**config.mk**
```make
export PLATFORM = asap7
export DESIGN_NAME = conv_result_streamer
export DESIGN_NICKNAME = d
export VERILOG_FILES = /design/src/rtl/conv_result_streamer.sv
export SDC_FILE = /design/constraint.sdc
export NUM_CORES = 1
export LEC_CHECK = 0
export ABC_AREA = 1
export BUFFER_PORTS_ARGS = -buffer_cell BUFx2_ASAP7_75t_R
export CORE_UTILIZATION = 53
export CORNER = TC
export DETAILED_ROUTE_END_ITERATION = 6
export PLACE_DENSITY = 0.78
export SYNTH_ARGS = -nofsm -noshare
export SYNTH_HDL_FRONTEND = slang
export SYNTH_SLANG_ARGS = --single-unit
```
**constraint.sdc**
```tcl
# times in ps, capacitances in fF
create_clock -name clk -period 395 [get_ports clk]
set_input_delay 79 -clock clk [delete_from_list [all_inputs] [get_ports clk]]
set_output_delay 79 -clock clk [all_outputs]
set_load 5 [all_outputs]
```
**src/rtl/conv_result_streamer.sv**
```systemverilog
// conv_result_streamer: captures a ROWSxCOLS result frame and drains it row-major over valid/ready; define RESULT_RELU_EN to rectify words at capture.
module conv_result_streamer #(
    parameter int ROWS = 6,
    parameter int COLS = 6,
    parameter int W    = 16
) (
    input  logic                clk,
    input  logic                reset,
    input  logic                in_st,
    input  logic signed [W-1:0] din [0:ROWS-1][0:COLS-1],
    output logic                m_valid,
    input  logic                m_ready,
    output logic signed [W-1:0] m_data,
    output logic [2:0]          m_row,
    output logic [2:0]          m_col,
    output logic                m_last,
    output logic                busy,
    output logic                overrun
);
    typedef enum logic {IDLE, STREAM} state_t;
    state_t state, state_nx;
    logic signed [W-1:0] frame [0:ROWS-1][0:COLS-1];
    logic [2:0] row, col;
    logic at_end, xfer, done, capture;
    function automatic logic signed [W-1:0] rect(input logic signed [W-1:0] v);
`ifdef RESULT_RELU_EN
        return v[W-1] ? '0 : v;
`else
        return v;
`endif
    endfunction
    always_comb begin
        at_end   = (row == 3'(ROWS-1)) && (col == 3'(COLS-1));
        xfer     = (state == STREAM) && m_ready;
        done     = xfer && at_end;
        capture  = in_st && ((state == IDLE) || done);
        state_nx = capture ? STREAM : done ? IDLE : state;
    end
    always_ff @(posedge clk or negedge reset) begin
        if (!reset) state <= IDLE;
        else state <= state_nx;
    end
    // A strobe is only dropped when the frame in flight is not finishing this cycle.
    always_ff @(posedge clk or negedge reset) begin
        if (!reset) begin
            row     <= '0;
            col     <= '0;
            overrun <= 1'b0;
        end else begin
            overrun <= in_st && (state == STREAM) && !done;
            if (capture || done) begin
                row <= '0;
                col <= '0;
            end else if (xfer) begin
                col <= (col == 3'(COLS-1)) ? 3'd0 : col + 3'd1;
                row <= (col == 3'(COLS-1)) ? row + 3'd1 : row;
            end
        end
    end
    always_ff @(posedge clk) begin
        if (capture)
            for (int r = 0; r < ROWS; r++)
                for (int c = 0; c < COLS; c++)
                    frame[r][c] <= rect(din[r][c]);
    end
    assign m_valid = (state == STREAM);
    assign busy    = m_valid;
    assign m_row   = row;
    assign m_col   = col;
    assign m_last  = m_valid && at_end;
    assign m_data  = m_valid ? frame[row][col] : '0;
endmodule

```
# == Yosys cells after proc, flatten, opt, wreduce, memory -nomap -nowiden ==
# Memories as Yosys holds them, arrays and structs flattened.
# Cells that the tools add are included.
# op_classes
n_addsub,2
n_lt_le_gt_ge,1
eq_ne,2
muxes,14
bitwise_logic,2
reduce_logical,14
# ops
operator,n
binary-select mux 16 bit (select 3 bit),1
two-way mux 16 bit,3
two-way mux 3 bit,6
logical AND 1 bit,7
adder 3 x 1 -> 3 bit (second input constant),2
equality test 3 bit (second input constant),2
nonzero test 2 bit,3
>= comparator 4 bit (second input constant),1
two-way mux 1 bit,4
inverter 3 -> 4 bit,1
logical OR 1 bit,2
AND reduction 2 bit,1
logical NOT 1 bit,1
inverter 1 bit,1
# totals
ff_bits,8
ramBits,576
in_bits,580
output_inout_bits,26
wordCells,40
n_memories,1
# mem_list
name,words,width,read_ports,rd_ports_with_merged_regs,wr,line,text
frame,6,96,1,0,6,22,logic signed [W-1:0] frame [0:ROWS-1][0:COLS-1];

# == Longest topological paths before layout ==
# depth
depth_word,8
ltp_mapped,13
depth_no_buf,9

# == Worst setup path after synthesis ==
# No wires, ideal clock.
# synth_path
path_kind,register to output
from,"reg row[0], in the netlist m_row[0]"
to,out m_data[10]
arrival_ps,307.2
required_ps,316.0
path_slack_ps,8.8
path_stages_with_launch,11
n_path_buf,4
cell_sequence,DFFASRHQNx1 -> BUFx6f -> INVx3 -> BUFx2 -> BUFx2 -> BUFx2 -> AOI21x1 -> OAI21x1 -> AOI21x1 -> NOR2x1 -> AOI21x1
# synth_via
elab_chain_cells,5
# synth_lines
item,line,text
start: declaration,23,"logic [2:0] row, col;"
start signal: assignment,56,row <= (col == 3'(COLS-1)) ? row + 3'd1 : row;
memory read (6 x 96 bit),n/a,
binary-select mux 16 bit (select 3 bit),71,assign m_data = m_valid ? frame[row][col] : '0;
two-way mux 16 bit (implied by the code) (2 in series),71,
two-way mux 16 bit,71,
end: declaration,13,"output logic signed [W-1:0] m_data,"
# No other way between the ends. The select of a mux whose other input is x is not followed.

# == Worst setup path in the final report ==
# layout_path
from,"reg row[0], in the netlist m_row[0]"
to,out m_data[7]
# The elaborated chain is that of the path after synthesis.

==> impl_metrics.csv <==
group,metric,value,unit
outcome,status,"complete, but fails checks",
pwr,peakVddDrop,5940,uV
place,hpwl,9560,um
clocking,clkTransAtPathRegs,21,ps
pwr,power_leakage,569,nW
sta,min_period_over_period,1.30,
synth,synth_compound_area_frac,0.403,
floorplan,start_util,0.536,
min_path,hp-class,"primary input to flop",
floorplan,die_h,31.1,um
synth,synth_comb_area_leader,"compound AO/OA/AOI/OAI gates",
synth,syn-mean-instance-area,0.123,sq um
cells_and_area,layout.nets,5480,
setup_path,crit_end,"m_data[7]",
global_route,grt_pass1_wl,20400,um
clocking,clkSinkCount,584,
outcome,violations,"negative setup slack",
setup_path,rr_worst_depth,15,
cells_and_area,final_cell_mix,"1,270 x BUFx2, 816 x OAI21x1, 647 x INVx1",
floorplan,ioPinCount,606,
sta,min_period,515,ps
place,io_buffers,605,
clocking,cts_tree,"built",
global_route,grt_overflow,0,
synth,asyncSetResetFlopFracSynth,0.0137,
min_path,hold_start,"din[268]",
floorplan,core,841,sq um
clocking,insertion_delay,106,ps
sta,worstMarginPinSlew,181,ps
route,vias,38999,
cells_and_area,insertedDiodeCount,0,
sta,fmax,1940,MHz
route,viasPerCell,7.51,
clocking,root_buffer,"BUFx8",
cells_and_area,drive_gt1_frac,0.342,
pwr,p_per_area,12600,nW/um^2
sta,finalClockSkew,8.86,ps
cells_and_area,n_fill_cell,3559,
setup_path,reg2reg_from,"m_row[0]",
route,ant_nets,0,
setup_path,path_class,"flop to output pin",
synth,synth_ff_type,"DFFHQNx1",
floorplan,die_w,31.1,um
synth,yosysSeqAreaShare,0.380,
global_route,grt_pass1_vias,35374,
place,gp_congestion,0.605,
synth,ys_types,30,
clocking,cts_buffers,31,
route,drt_iter0_markers,944,
place,dp_slack,-9.50,ps
cells_and_area,syn_to_final_growth,28.1,%
sta,finalHoldViolations,0,
route,wl_per_cell,2.78,um
sta,rsz0062_at_grt,"yes",
route,wl,14500,um
floorplan,die-area,970,sq um
pwr,total_power,0.00725,W
floorplan,num_rows,107,
sta,setup_ws,-120,ps
setup_path,worst-endpoint-arrival,436,ps
clocking,clock_path_buffers,3,
setup_path,path_max_fanout,33,
synth,synthAdderAreaFrac,0,
sta,finalSetupViolations,559,
synth,synth_cells,3671,
setup_path,required,316,ps
setup_path,startpoint,"m_row[0]",
route,drc,0,
cells_and_area,layout_commonest_cell,"BUFx2",
sta,slew_viol_final,0,
global_route,track_usage,0.168,
synth,syn_area,450,sq um
route,firstDrtPassIters,4,
synth,yosys.area_share.xor_xnor,0.000356,
synth,synthSimpleGateAreaFrac,0.0924,
job,cap_violations,0,
global_route,grt_max_degree,91,
setup_path,rr_endpoint,"frame[4][21]",
sta,relSlewSlack,0.433,
setup_path,cp-end-kind,"output pin",
setup_path,critical_path.startpoint_type,"flop",
clocking,htreeDepth,1,
synth,synth_seq_cells,584,
setup_path,r2r_slack,-30,ps
sta,whs,4.09,ps
synth,yosysWarnings,3,
## where the power goes
group | leakage, nW | internal (W) | total [W] | switching (W)
clock | 21.1 | 0.000711 | 0.00134 | 0.000632
sequential | 124 | 0.00215 | 0.00229 | 0.000148
combinational | 424 | 0.00144 | 0.00361 | 0.00217
## logic make-up (layout without fill, tap and decap cells)
| family | Yosys count | in the layout |
|---|---|---|
| AO/OA/AOI/OAI | 1674 | 1674 |
| buffers and inverters | 953 | 2200 |
| flip-flops | 584 | 584 |
| AND/OR/NAND/NOR | 458 | 458 |
| other | 1 | 8 |
| XOR/XNOR | 1 | 1 |
## metal layers
metal / vias to the layer above / GRT usage / wire, um
M1: 14311 / - / -
M6: 0 / 0 / 2
M4: 529 / 0.0548 / 2050
M3: 3445 / 0.336 / 6840
M5: 15 / 0.0516 / 763
M7: - / 0 / 0
M2: 20699 / 0.381 / 4790
## registers in the layout, summed over array words and instances (netlist names)
name / count
frame: 576
busy: 1
overrun: 1
m_col: 3
m_row: 3
## what timing repair did
action,4_1_cts,5_1_grt
cloned,6,32
pin swaps,39,42
endpoints found under the setup margin,38,546
hold endpoints to repair,584,6
setup buffers,5,35
gates resized for setup,117,150
hold buffers,673,6
## per-stage QoR
step / std cells / instance area (sq um) / util / setup TNS (ps)
detailed placement: 4378 / 492 / 0.585 / -53.7
CTS: 5120 / 561 / 0.667 / -1733
global route: 5193 / 577 / 0.686 / -18539
floorplan: 3678 / 451 / - / 0
finish: 5193 / 577 / 0.686 / -10788
global placement: 4378 / 492 / 0.585 / -50.9
## worst min-delay path by stage
stage | end | cells after the start | slack (ps)
finish | frame[3][76] | 4 | 4
global route | frame[3][45] | 4 | 0.03
CTS | frame[4][72] | 4 | 0.01
detailed placement | frame[4][57] | 2 | 62
global placement | frame[4][54] | 2 | 62
floorplan | busy | 0 | 58
## Yosys cell counts, types with 2 or more instances
master | number | share of area
AND2x2 | 67 | 0.013
AND3x1 | 3 | 0.00058
AO21x1 | 611 | 0.12
AO22x1 | 33 | 0.0096
AOI211x1 | 64 | 0.025
AOI21x1 | 146 | 0.038
BUFx12f | 8 | 0.0047
BUFx2 | 168 | 0.027
BUFx3 | 69 | 0.013
BUFx4f | 41 | 0.011
BUFx6f | 14 | 0.0045
DFFASRHQNx1 | 8 | 0.0067
DFFHQNx1 | 576 | 0.37
INVx1 | 649 | 0.063
INVx3 | 2 | 0.00032
NAND2x1 | 82 | 0.016
NAND2x2 | 22 | 0.0071
NOR2x1 | 280 | 0.054
OA21x2 | 2 | 0.00045
OAI21x1 | 816 | 0.21
## layout make-up
cell class                      count  area (sq um)  area share
Inverter                          652          28.9      0.0500
Clock inverter                      6         0.539    0.000935
Tap cell                          268          7.81      0.0136
Timing Repair Buffer             1489           129       0.224
Tie cell                            8         0.350    0.000607
Clock buffer                       52          13.3      0.0231
Timing Repair inverter              1         0.146    0.000253
Sequential cell                   584           171       0.296
Multi-Input combinational cell   2133           225       0.391
## worst max-delay path, stage by stage, from the launching register on
cell and delay (ps):
DFFASRHQNx1 66, BUFx3 36, BUFx12f 30, NOR2x1 23, OAI21x1 13, AOI21x1 27
OAI21x1 18, NAND2x1 26, OAI21x1 19, AOI21x1 18, BUFx3 28
Power figures use the tool's default switching activity.
